**src/rtl/wave_ram_bank.sv**
```systemverilog
// Wave RAM for sound channel 3: two banks of halfword sample storage.
// The playing bank drives addr_0x90..addr_0x9E; CPU writes and reads always
// target the other (idle) bank. NR30 selects the bank directly, and in
// 64-sample mode the banks swap on every pattern wrap.
// Optional readback of the idle bank is enabled with WAVE_RAM_READBACK_EN;
// without it bus_rdata is constant zero and bus_re is ignored.
// The eight addr_0x9X outputs assume HW_PER_BANK == 8.
module wave_ram_bank #(
    parameter int unsigned HW_PER_BANK = 8,
    parameter logic [15:0] RESET_FILL  = 16'h0
) (
    input  logic                           system_clock,
    input  logic                           reset,
    input  logic                           bus_we,
    input  logic                           bus_re,
    input  logic [$clog2(HW_PER_BANK)-1:0] bus_addr,
    input  logic [1:0]                     bus_be,
    input  logic [15:0]                    bus_wdata,
    output logic [15:0]                    bus_rdata,
    input  logic [7:0]                     NR30,
    input  logic                           nr30_we,
    input  logic                           pattern_wrap,
    output logic [15:0]                    addr_0x90,
    output logic [15:0]                    addr_0x92,
    output logic [15:0]                    addr_0x94,
    output logic [15:0]                    addr_0x96,
    output logic [15:0]                    addr_0x98,
    output logic [15:0]                    addr_0x9A,
    output logic [15:0]                    addr_0x9C,
    output logic [15:0]                    addr_0x9E,
    output logic                           play_bank
);

    logic        nr30_play_en;
    logic        nr30_bank_sel;
    logic        nr30_dim64;
    logic [4:0]  unused_nr30;

    logic        play_bank_q;
    logic        play_bank_d;
    logic        idle_bank;

    logic [15:0] ram_q [2][HW_PER_BANK];
    logic [15:0] ram_d [2][HW_PER_BANK];

    assign nr30_play_en  = NR30[7];
    assign nr30_bank_sel = NR30[6];
    assign nr30_dim64    = NR30[5];
    assign unused_nr30   = NR30[4:0];

    // Idle bank is taken from the pre-edge play bank, so a write that
    // coincides with a swap lands in the bank that was idle this cycle.
    assign idle_bank = ~play_bank_q;

    // Bank selection: disabled channel tracks NR30, an NR30 write beats a wrap,
    // and a wrap only swaps in 64-sample mode.
    always_comb begin
        play_bank_d = play_bank_q;
        if (!nr30_play_en) begin
            play_bank_d = nr30_bank_sel;
        end else if (nr30_we) begin
            play_bank_d = nr30_bank_sel;
        end else if (pattern_wrap && nr30_dim64) begin
            play_bank_d = ~play_bank_q;
        end
    end

    // Byte-masked write into the idle bank; the playing bank is never touched.
    always_comb begin
        ram_d = ram_q;
        if (bus_we) begin
            if (bus_be[0]) begin
                ram_d[idle_bank][bus_addr][7:0] = bus_wdata[7:0];
            end
            if (bus_be[1]) begin
                ram_d[idle_bank][bus_addr][15:8] = bus_wdata[15:8];
            end
        end
    end

    // Play bank register.
    always_ff @(posedge system_clock or posedge reset) begin
        if (reset) begin
            play_bank_q <= 1'b0;
        end else begin
            play_bank_q <= play_bank_d;
        end
    end

    // Sample storage, both banks preloaded with RESET_FILL.
    always_ff @(posedge system_clock or posedge reset) begin
        if (reset) begin
            for (int b = 0; b < 2; b++) begin
                for (int i = 0; i < int'(HW_PER_BANK); i++) begin
                    ram_q[b][i] <= RESET_FILL;
                end
            end
        end else begin
            ram_q <= ram_d;
        end
    end

`ifdef WAVE_RAM_READBACK_EN
    logic [15:0] rdata_q;
    logic [15:0] rdata_d;

    // Readback of the idle bank; sampled from ram_q so a coincident write
    // returns the pre-write contents.
    always_comb begin
        rdata_d = rdata_q;
        if (bus_re) begin
            rdata_d = ram_q[idle_bank][bus_addr];
        end
    end

    // Read data register, holds between reads.
    always_ff @(posedge system_clock or posedge reset) begin
        if (reset) begin
            rdata_q <= 16'h0000;
        end else begin
            rdata_q <= rdata_d;
        end
    end

    assign bus_rdata = rdata_q;
`else
    logic unused_bus_re;

    assign unused_bus_re = bus_re;
    assign bus_rdata     = 16'h0000;
`endif

    assign play_bank = play_bank_q;

    assign addr_0x90 = ram_q[play_bank_q][0];
    assign addr_0x92 = ram_q[play_bank_q][1];
    assign addr_0x94 = ram_q[play_bank_q][2];
    assign addr_0x96 = ram_q[play_bank_q][3];
    assign addr_0x98 = ram_q[play_bank_q][4];
    assign addr_0x9A = ram_q[play_bank_q][5];
    assign addr_0x9C = ram_q[play_bank_q][6];
    assign addr_0x9E = ram_q[play_bank_q][7];

endmodule

```
**config.mk**
```make
export PLATFORM = asap7
export DESIGN_NAME = wave_ram_bank
export DESIGN_NICKNAME = d
export VERILOG_FILES = /design/src/rtl/wave_ram_bank.sv
export SDC_FILE = /design/constraint.sdc
export NUM_CORES = 1
export LEC_CHECK = 0
export BUFFER_PORTS_ARGS = -buffer_cell BUFx4_ASAP7_75t_R
export CAP_MARGIN = 20
export CORE_ASPECT_RATIO = 1.75
export CORE_UTILIZATION = 35
export CORNER = BC
export CTS_CLUSTER_DIAMETER = 8
export CTS_CLUSTER_SIZE = 16
export DETAILED_ROUTE_END_ITERATION = 8
export HOLD_SLACK_MARGIN = 15.0
export PLACE_DENSITY = 0.55
export SKIP_LAST_GASP = 1
export SLEW_MARGIN = 30
export SYNTH_ARGS = -nofsm -noshare
export SYNTH_HDL_FRONTEND = slang
export SYNTH_SLANG_ARGS = --single-unit
```
**constraint.sdc**
```tcl
# times in ps, capacitances in fF
create_clock -name system_clock -period 940 [get_ports system_clock]
set_input_delay 94 -clock system_clock [delete_from_list [all_inputs] [get_ports system_clock]]
set_output_delay 94 -clock system_clock [all_outputs]
set_load 3 [all_outputs]
```
==> reports/results.ini, run 1 <==
[worst_hold_path]
worstHoldPathType=reg2reg
min_to=ram_q[133]$_DFFE_PP0P_
worstHoldStart=ram_q[133]$_DFFE_PP0P_
min_path_cells=2

[place]
placed_cells_incl_taps=1735
finalWeightedCongestion=0.526
detailed_place.area_um2=212
detailedPlacementHpwl_mm=2.65
placement.io_buffers=157

[yosys]
synthCells=1208
yosysTopAreaCellShare_pct=51.2
synthDominantAreaCellType=DFFASRHQNx1
avg_inst_size_synth_um2=0.158
synth_cell_type_count=24
ff_latch_count_synth=257
post_synth_instance_area_um2=190
ys_seq_area_share_pct=51.2
synth_area_leaders=DFFASRHQNx1, OA21x2, NAND2x1, AOI21x1, AND2x2
ys_warn_count=1

[global_route]
grt_first_pass_wirelength_mm=6.60
grt_use_total_pct=8.07
grt.overflow.total=0
first_global_vias=11279
grt_start_max_net_pins=145

[setup_path]
cell_depth_of_the_worst_flop_to_flop_path=6
cell_type_group_with_the_largest_total_delay_on_the_critical_path=buffers and inverters
worst_path_max_delay_cell=INVx5
cp_cell_sequence=BUFx6f -> INVx5 -> BUFx6f -> BUFx16f -> AOI21x1 -> BUFx4
critical_path.endpoint_type=output pin
slowest_stage_delay_cp_ps=90
worst_ep_required_time_ps=846
r2r_setup_slack_ps=542
critical_path.max_fanout=64
r2r_end=ram_q[36]$_DFFE_PP0P_
timing.critical_path.mode_cell=BUFx6f
worst-setup-path-type=reg2out
cp_data_arrival_time_ps=417
cp_num_buf_inv=5
worstSetupStartpointType=flop
ff_to_ff_start=play_bank$_DFFE_PP0P_

[clock_tree]
clock_sink_count=257
cts_inserted_buffers=20
cts_hold_buffers=0
cts.clk_slew.worst_paths_ps=11
cts_buffer_depth=3
clock_latency_ps=66
post_cts.repair.setup_buffers=0
count_of_instances_resized_after_the_clock_tree_is_built=0
cts_tree=done
ctsHtreeMaxLevel=1
clk_root_buffer_cell=BUFx8

[routing]
drt-initial-drc-count=241
dr_wl_m4_um=304
wl_m3_mm=2.24
routed_wirelength_mm=4.32
detail_route.drc_violations=0
routed_wire_length_per_instance_um=2.45
post_drt_via_cell_ratio=6.90
detailedRoute.firstPassIterationCount=3
final_antenna_net_count=0
wl_m2_mm=1.67
via_count=12159

[job]
drv.max_cap_violation_count=0

[finish]
final_nets=1568
drive_gt1_share_pct=35.3
final_cells=1761
layout.filler_cells=2585
diodes=0
layout.cells.most_common_list=DFFASRHQNx1, TIEHIx1, NAND2x1
layout.cell_area.non_filler_um2=219
flow.area_growth_from_synthesis_pct=15.2

[die]
die_boundary_height_um=32.9
start_util_pct=35.5
io_pins=180
design.die.area_um2=645
core-area_um2=537
rows=113
chipWidth_um=19.6

[timing]
finalSetupViolCount=0
clock_skew_after_layout_ps=4.65
max-slew-margin-rel_pct=22.8
rsz0062_at_grt=false
fmaxAchievable_mhz=1960
maxSlewViolCount=0
final_min_period_over_clock_period_pct=54.4
setup_total_negative_slack_ps=0
hold_viol=0
worst_pin_slew_ps=247
fin_crit_ps=511

[power]
power_leakage_nw=120
vdd_ir_drop_max_mv=2.05
p_total_w=0.00138
pwr_density_cell_nw_per_um2=6280

[run_status]
outcome=finished clean

## cells in the mapped netlist
master	count
AND2x2	129
AND3x1	4
AND4x2	2
AND5x2	1
AO21x1	49
AOI21x1	129
BUFx12f	5
BUFx2	63
BUFx3	25
BUFx6f	38
DFFASRHQNx1	257
INVx1	3
INVx2	3
NAND2x1	211
NAND2x2	1
NOR2x1	50
OA211x2	1
OA21x2	208
OR2x6	1
OR4x1	4
OR4x2	8
OR5x1	14
TIEHIx1	1
TIELOx1	1
## per-stage QoR
stage	setup WS (ps)	hold slack, ps	util (%)
2_1_floorplan	357	45.5	-
3_3_place_gp	479	46.9	39.5
3_5_place_dp	482	46.7	39.5
4_1_cts	409	43.8	40.7
5_1_grt	418	42.8	40.9
6_report	429	47.3	40.9
## layout make-up
cell class / count / area, um^2 / area share [%]
multi-input cells: 812 / 79.0 / 36.0
tie cells: 273 / 11.9 / 5.44
clock buffers: 23 / 6.55 / 2.98
repair buffers: 163 / 17.2 / 7.86
inverters: 6 / 0.379 / 0.173
flip-flops and latches: 257 / 97.4 / 44.4
clock inverters: 1 / 0.321 / 0.146
well taps: 226 / 6.59 / 3.00
## routing by layer
layer / GRT usage, % / share of wire, % / vias up
M3: 17.5 / 52 / 564
M1: - / - / 4327
M5: 1.58 / 2.4 / 0
M2: 18.4 / 39 / 7184
M6: 0 / 0 / 0
M4: 1.70 / 7.0 / 84
M7: 0 / 0 / -
## where the power goes
group / internal, W / switching (W) / leakage (nW)
registers: 0.000517 / 0.0000743 / 32.2
logic: 0.000243 / 0.000194 / 81.5
clock network: 0.000196 / 0.000153 / 6.66
## logic make-up (layout without fill, tap and decap cells)
| group | after synthesis | after routing | synth area share, % |
|---|---|---|---|
| AO/OA/AOI/OAI | 387 | 387 | 21.4 |
| buffers and inverters | 137 | 193 | 7.32 |
| flip-flops | 257 | 257 | 51.2 |
| other | 2 | 273 | 0.0459 |
| AND/OR/NAND/NOR | 425 | 425 | 20.1 |
## tightest hold or removal path, stage by stage, from the launching register on
cell	delay [ps]
DFFASRHQNx1	41
NAND2x1	7
OA21x2	12
## sequential cells by signal, indices dropped and copies added (netlist names)
| register | cells |
|---|---|
| ram_q | 256 |
| play_bank | 1 |
## how the worst max path moves through the flow
stage / from / depth (start not counted) / slack, ps / to
after global routing: play_bank$_DFFE_PP0P_ / 6 / 418 / addr_0x96[14]
after global placement: play_bank$_DFFE_PP0P_ / 5 / 479 / addr_0x9C[9]
final: play_bank$_DFFE_PP0P_ / 6 / 429 / addr_0x9C[8]
after detailed placement: play_bank$_DFFE_PP0P_ / 4 / 482 / play_bank
after CTS: play_bank$_DFFE_PP0P_ / 4 / 409 / play_bank
after floorplan: reset / 1 / 357 / play_bank$_DFFE_PP0P_
Note: power is estimated with default switching activity, not from simulation.
==> run 2: changes to the inputs <==
==> constraint.sdc (replaced) <==
# times in ps, capacitances in fF
create_clock -name system_clock -period 480 [get_ports system_clock]
set_input_delay 48 -clock system_clock [delete_from_list [all_inputs] [get_ports system_clock]]
set_output_delay 48 -clock system_clock [all_outputs]
set_load 3 [all_outputs]
==> reports/results.ini, run 2 (same netlist as run 1, synthesis figures left out) <==
[setup_path]
critical_path.endpoint_type=output pin
cp_data_arrival_time_ps=324
worstSetupStartpoint=play_bank$_DFFE_PP0P_
r2r_end=ram_q[77]$_DFFE_PP0P_
r2r_setup_slack_ps=173
worst-setup-path-type=reg2out
cell_depth_of_the_worst_flop_to_flop_path=4
critical_path.max_fanout=82
ff_to_ff_start=play_bank$_DFFE_PP0P_
worst_ep_required_time_ps=432
worstSetupStartpointType=flop

[place]
detailedPlacementHpwl_mm=2.68
finalWeightedCongestion=0.541
placement.io_buffers=157
place_worst_setup_slack_ps=183

[clock_tree]
count_of_instances_resized_after_the_clock_tree_is_built=0
cts_buffer_depth=3
cts_tree=done
clock_latency_ps=67
cts.clk_slew.worst_paths_ps=12
cts_inserted_buffers=20
post_cts.repair.setup_buffers=0
clk_root_buffer_cell=BUFx8
ctsHtreeMaxLevel=1
clock_sink_count=257

[die]
io_pins=180
core-area_um2=537
start_util_pct=35.5
rows=113
die_boundary_height_um=32.9
chipWidth_um=19.6
design.die.area_um2=645

[timing]
fin_crit_ps=372
maxSlewViolCount=0
finalSetupViolCount=0
worst_pin_slew_ps=232
rsz0062_at_grt=false
fmaxAchievable_mhz=2690
clock_skew_after_layout_ps=6.32
max-slew-margin-rel_pct=27.6
setup_total_negative_slack_ps=0
fin_ws_ps=108
hold_viol=0
final_min_period_over_clock_period_pct=77.5

[routing]
wl_m3_mm=2.22
drt-initial-drc-count=204
routed_wire_length_per_instance_um=2.42
via_count=12111
detail_route.drc_violations=0
detailedRoute.firstPassIterationCount=4
wl_m2_mm=1.69
routed_wirelength_mm=4.32
final_antenna_net_count=0
dr_wl_m4_um=315
post_drt_via_cell_ratio=6.79

[finish]
drive_gt1_share_pct=36.3
final_nets=1592
layout.filler_cells=2603
regMostFlops=ram_q
flow.area_growth_from_synthesis_pct=15.9
layout.cells.most_common_list=DFFASRHQNx1, TIEHIx1, NAND2x1
diodes=0
largest_register_ffs=256

[worst_hold_path]
worstHoldPathType=in2async

[global_route]
grt_first_pass_wirelength_mm=6.60
first_global_vias=11269
grt_use_total_pct=8.03
grt_start_max_net_pins=144
grt.overflow.total=0

[power]
pwr_density_cell_nw_per_um2=12200
power_leakage_nw=121
vdd_ir_drop_max_mv=3.03

[job]
drv.max_cap_violation_count=0

[run_status]
outcome=finished clean

[run 2: cell types whose count changed in the layout (fill, tap and decap cells not counted)]
cell     delta
INVx5       +1
BUFx6f      -1
BUFx16f     -1
BUFx3       +4
BUFx2      +21
BUFx8       -1
[run 2: how the worst max path moves through the flow]
stage | to | cells after the start
floorplan | play_bank$_DFFE_PP0P_ | 1
global placement | ram_q[76]$_DFFE_PP0P_ | 5
detailed placement | ram_q[77]$_DFFE_PP0P_ | 5
CTS | addr_0x90[10] | 4
global route | addr_0x9A[8] | 4
finish | addr_0x9A[8] | 4
[run 2: what timing repair did]
item                                    CTS  global route
hold buffers                             22             0
endpoints found under the setup margin    0             0
endpoints found under the hold margin   188             0
[run 2: routing by layer]
metal | up-vias | part of all wire, % | track usage (%)
M5 | 0 | 2.1 | 1.49
M3 | 549 | 52 | 17.5
M7 | - | 0 | 0
M4 | 81 | 7.3 | 1.72
M1 | 4374 | - | -
M6 | 0 | 0 | 0
M2 | 7107 | 39 | 18.3
[run 2: stage by stage]
| stage | total power [W] | hold slack [ps] | instance area, um^2 | util, % | cells |
|---|---|---|---|---|---|
| 4_1_cts | 0.00271 | 16.8 | 220 | 41.0 | 1783 |
| 5_1_grt | 0.00278 | 17.4 | 221 | 41.1 | 1784 |
| 3_3_place_gp | 0.00202 | 46.8 | 212 | 39.5 | 1738 |
| 2_1_floorplan | 0.00181 | 45.5 | 202 | - | 1479 |
| 6_report | 0.00269 | 18.5 | 221 | 41.1 | 1784 |
| 3_5_place_dp | 0.00203 | 46.8 | 212 | 39.5 | 1738 |
[run 2: area by class of cell]
class	instances	area, um^2	area share (%)
tie cells	273	11.9	5.41
multi-input cells	812	79.0	35.8
flip-flops and latches	257	97.4	44.1
repair buffers	187	18.7	8.49
well taps	226	6.59	2.99
clock inverters	2	0.394	0.178
clock buffers	21	6.30	2.85
inverters	6	0.408	0.185
[run 2: report_power, final]
group / total [W] / switching (W) / leakage, nW / internal (W)
registers: 0.00116 / 0.000146 / 32.2 / 0.00101
logic: 0.000857 / 0.000379 / 82.3 / 0.000478
clock network: 0.000673 / 0.000299 / 6.51 / 0.000374
total: 0.00269 / 0.000824 / 121 / 0.00186
[run 2: worst max-delay path: stages, from the launching register on]
cell         delay [ps]
DFFASRHQNx1          55
INVx5                50
BUFx6f               40
AOI21x1              19
BUFx4                26
==> run 3: changes to the inputs <==
==> constraint.sdc (replaced) <==
# times in ps, capacitances in fF
create_clock -name system_clock -period 350 [get_ports system_clock]
set_input_delay 35 -clock system_clock [delete_from_list [all_inputs] [get_ports system_clock]]
set_output_delay 35 -clock system_clock [all_outputs]
set_load 3 [all_outputs]
==> reports/results.ini, run 3 (same netlist as run 1, synthesis figures left out) <==
[setup_path]
critical_path.endpoint_type=output pin
critical_path.max_fanout=94
worstSetupStartpointType=flop
cp_data_arrival_time_ps=296
worst-setup-path-type=reg2out
worst_ep_required_time_ps=315

[finish]
diodes=0
layout.cells.most_common_list=DFFASRHQNx1, TIEHIx1, NAND2x1
flow.area_growth_from_synthesis_pct=17.9
regMostFlops=ram_q
final_nets=1632
largest_register_ffs=256
final_util_pct=41.8
drive_gt1_share_pct=37.9

[timing]
final_min_period_over_clock_period_pct=94.7
rsz0062_at_grt=false
max-slew-margin-rel_pct=43.5
finalSetupViolCount=0
clock_skew_after_layout_ps=4.59
hold_ws_ps=19.2
hold_viol=0
fin_crit_ps=331
fmaxAchievable_mhz=3020
setup_total_negative_slack_ps=0
maxSlewViolCount=0
fin_ws_ps=18.7
worst_pin_slew_ps=181

[clock_tree]
cts_buffer_depth=3
cts.clk_slew.worst_paths_ps=11
ctsHtreeMaxLevel=1
post_cts.repair.setup_buffers=0
clock_sink_count=257
cts_inserted_buffers=20
clk_root_buffer_cell=BUFx8
cts_tree=done
clock_latency_ps=66

[power]
pwr_density_cell_nw_per_um2=16600
p_total_w=0.00372
power_leakage_nw=124
vdd_ir_drop_max_mv=4.31

[die]
rows=113
die_boundary_height_um=32.9
io_pins=180
design.die.area_um2=645
start_util_pct=35.5
core-area_um2=537
chipWidth_um=19.6

[worst_hold_path]
worstHoldPathType=in2async

[routing]
detailedRoute.firstPassIterationCount=3
via_count=12498
detail_route.drc_violations=0
dr_wl_m4_um=335
post_drt_via_cell_ratio=6.85
routed_wire_length_per_instance_um=2.51
routed_wirelength_mm=4.58
final_antenna_net_count=0
wl_m2_mm=1.74
wl_m3_mm=2.40
drt-initial-drc-count=244

[place]
placement.io_buffers=157
place_worst_setup_slack_ps=82.4
detailedPlacementHpwl_mm=2.79
finalWeightedCongestion=0.535

[global_route]
grt.overflow.total=0
first_global_vias=11592
grt_first_pass_wirelength_mm=6.91
grt_start_max_net_pins=92
grt_use_total_pct=8.51

[run_status]
outcome=finished clean

[job]
drv.max_cap_violation_count=0

## run 3: cell count changes in the layout (fill, tap and decap cells not counted)
| cell | change |
|---|---|
| BUFx2 | +32 |
| BUFx3 | +4 |
| BUFx8 | +3 |
| BUFx10 | +1 |
| BUFx16f | +1 |
| BUFx6f | +1 |
| INVx3 | -1 |
## run 3: path summary, 6_finish.rpt
kind | start | to | slack [ps] | cells after the start
max | play_bank$_DFFE_PP0P_ | addr_0x9A[3] | 19 | 5
min | reset | ram_q[244]$_DFFE_PP0P_ | 19 | 5
max reg2reg | play_bank$_DFFE_PP0P_ | ram_q[223]$_DFFE_PP0P_ | 61 | 4
min reg2reg | ram_q[184]$_DFFE_PP0P_ | ram_q[184]$_DFFE_PP0P_ | 47 | 2
max in group asynchronous | reset | ram_q[149]$_DFFE_PP0P_ | 210 | 7
min in group system_clock | bus_wdata[8] | ram_q[152]$_DFFE_PP0P_ | 20 | 4
## run 3: per-stage QoR
| stage | instance area [um^2] | std cells |
|---|---|---|
| after floorplan | 202 | 1479 |
| after global placement | 213 | 1744 |
| after detailed placement | 213 | 1744 |
| after CTS | 223 | 1818 |
| after global routing | 225 | 1825 |
| final | 225 | 1825 |
## run 3: per-layer routing
layer,GRT usage [%],up-vias
M1,-,4455
M2,19.1,7387
M3,18.8,561
M4,1.75,93
M5,1.63,2
M6,0,0
M7,0,-
## run 3: layout make-up
cell class	instances	area, um^2
timing repair buffer	227	22.4
multi-input combinational	812	79.0
sequential	257	97.4
tap	226	6.59
clock inverter	1	0.321
clock buffer	23	6.55
fill	2644	313
tie	273	11.9
inverter	6	0.408
## run 3: what timing repair did
| action | CTS | global route |
|---|---|---|
| resized for setup | 0 | 4 |
| setup endpoints to repair | 0 | 51 |
| hold buffers | 50 | 3 |
| endpoints found under the hold margin | 308 | 19 |
## run 3: report_power, final
group / leakage (nW) / switching, W / internal (W)
sequential: 32.2 / 0.000200 / 0.00139
combinational: 85.0 / 0.000527 / 0.000669
clock: 6.66 / 0.000415 / 0.000527
total: 124 / 0.00114 / 0.00258
## run 3: critical path, cell delays in order, from the launching register on
cell	delay [ps]
DFFASRHQNx1	54
BUFx6f	30
BUFx16f	42
AND2x2	19
AOI21x1	9
BUFx4	22
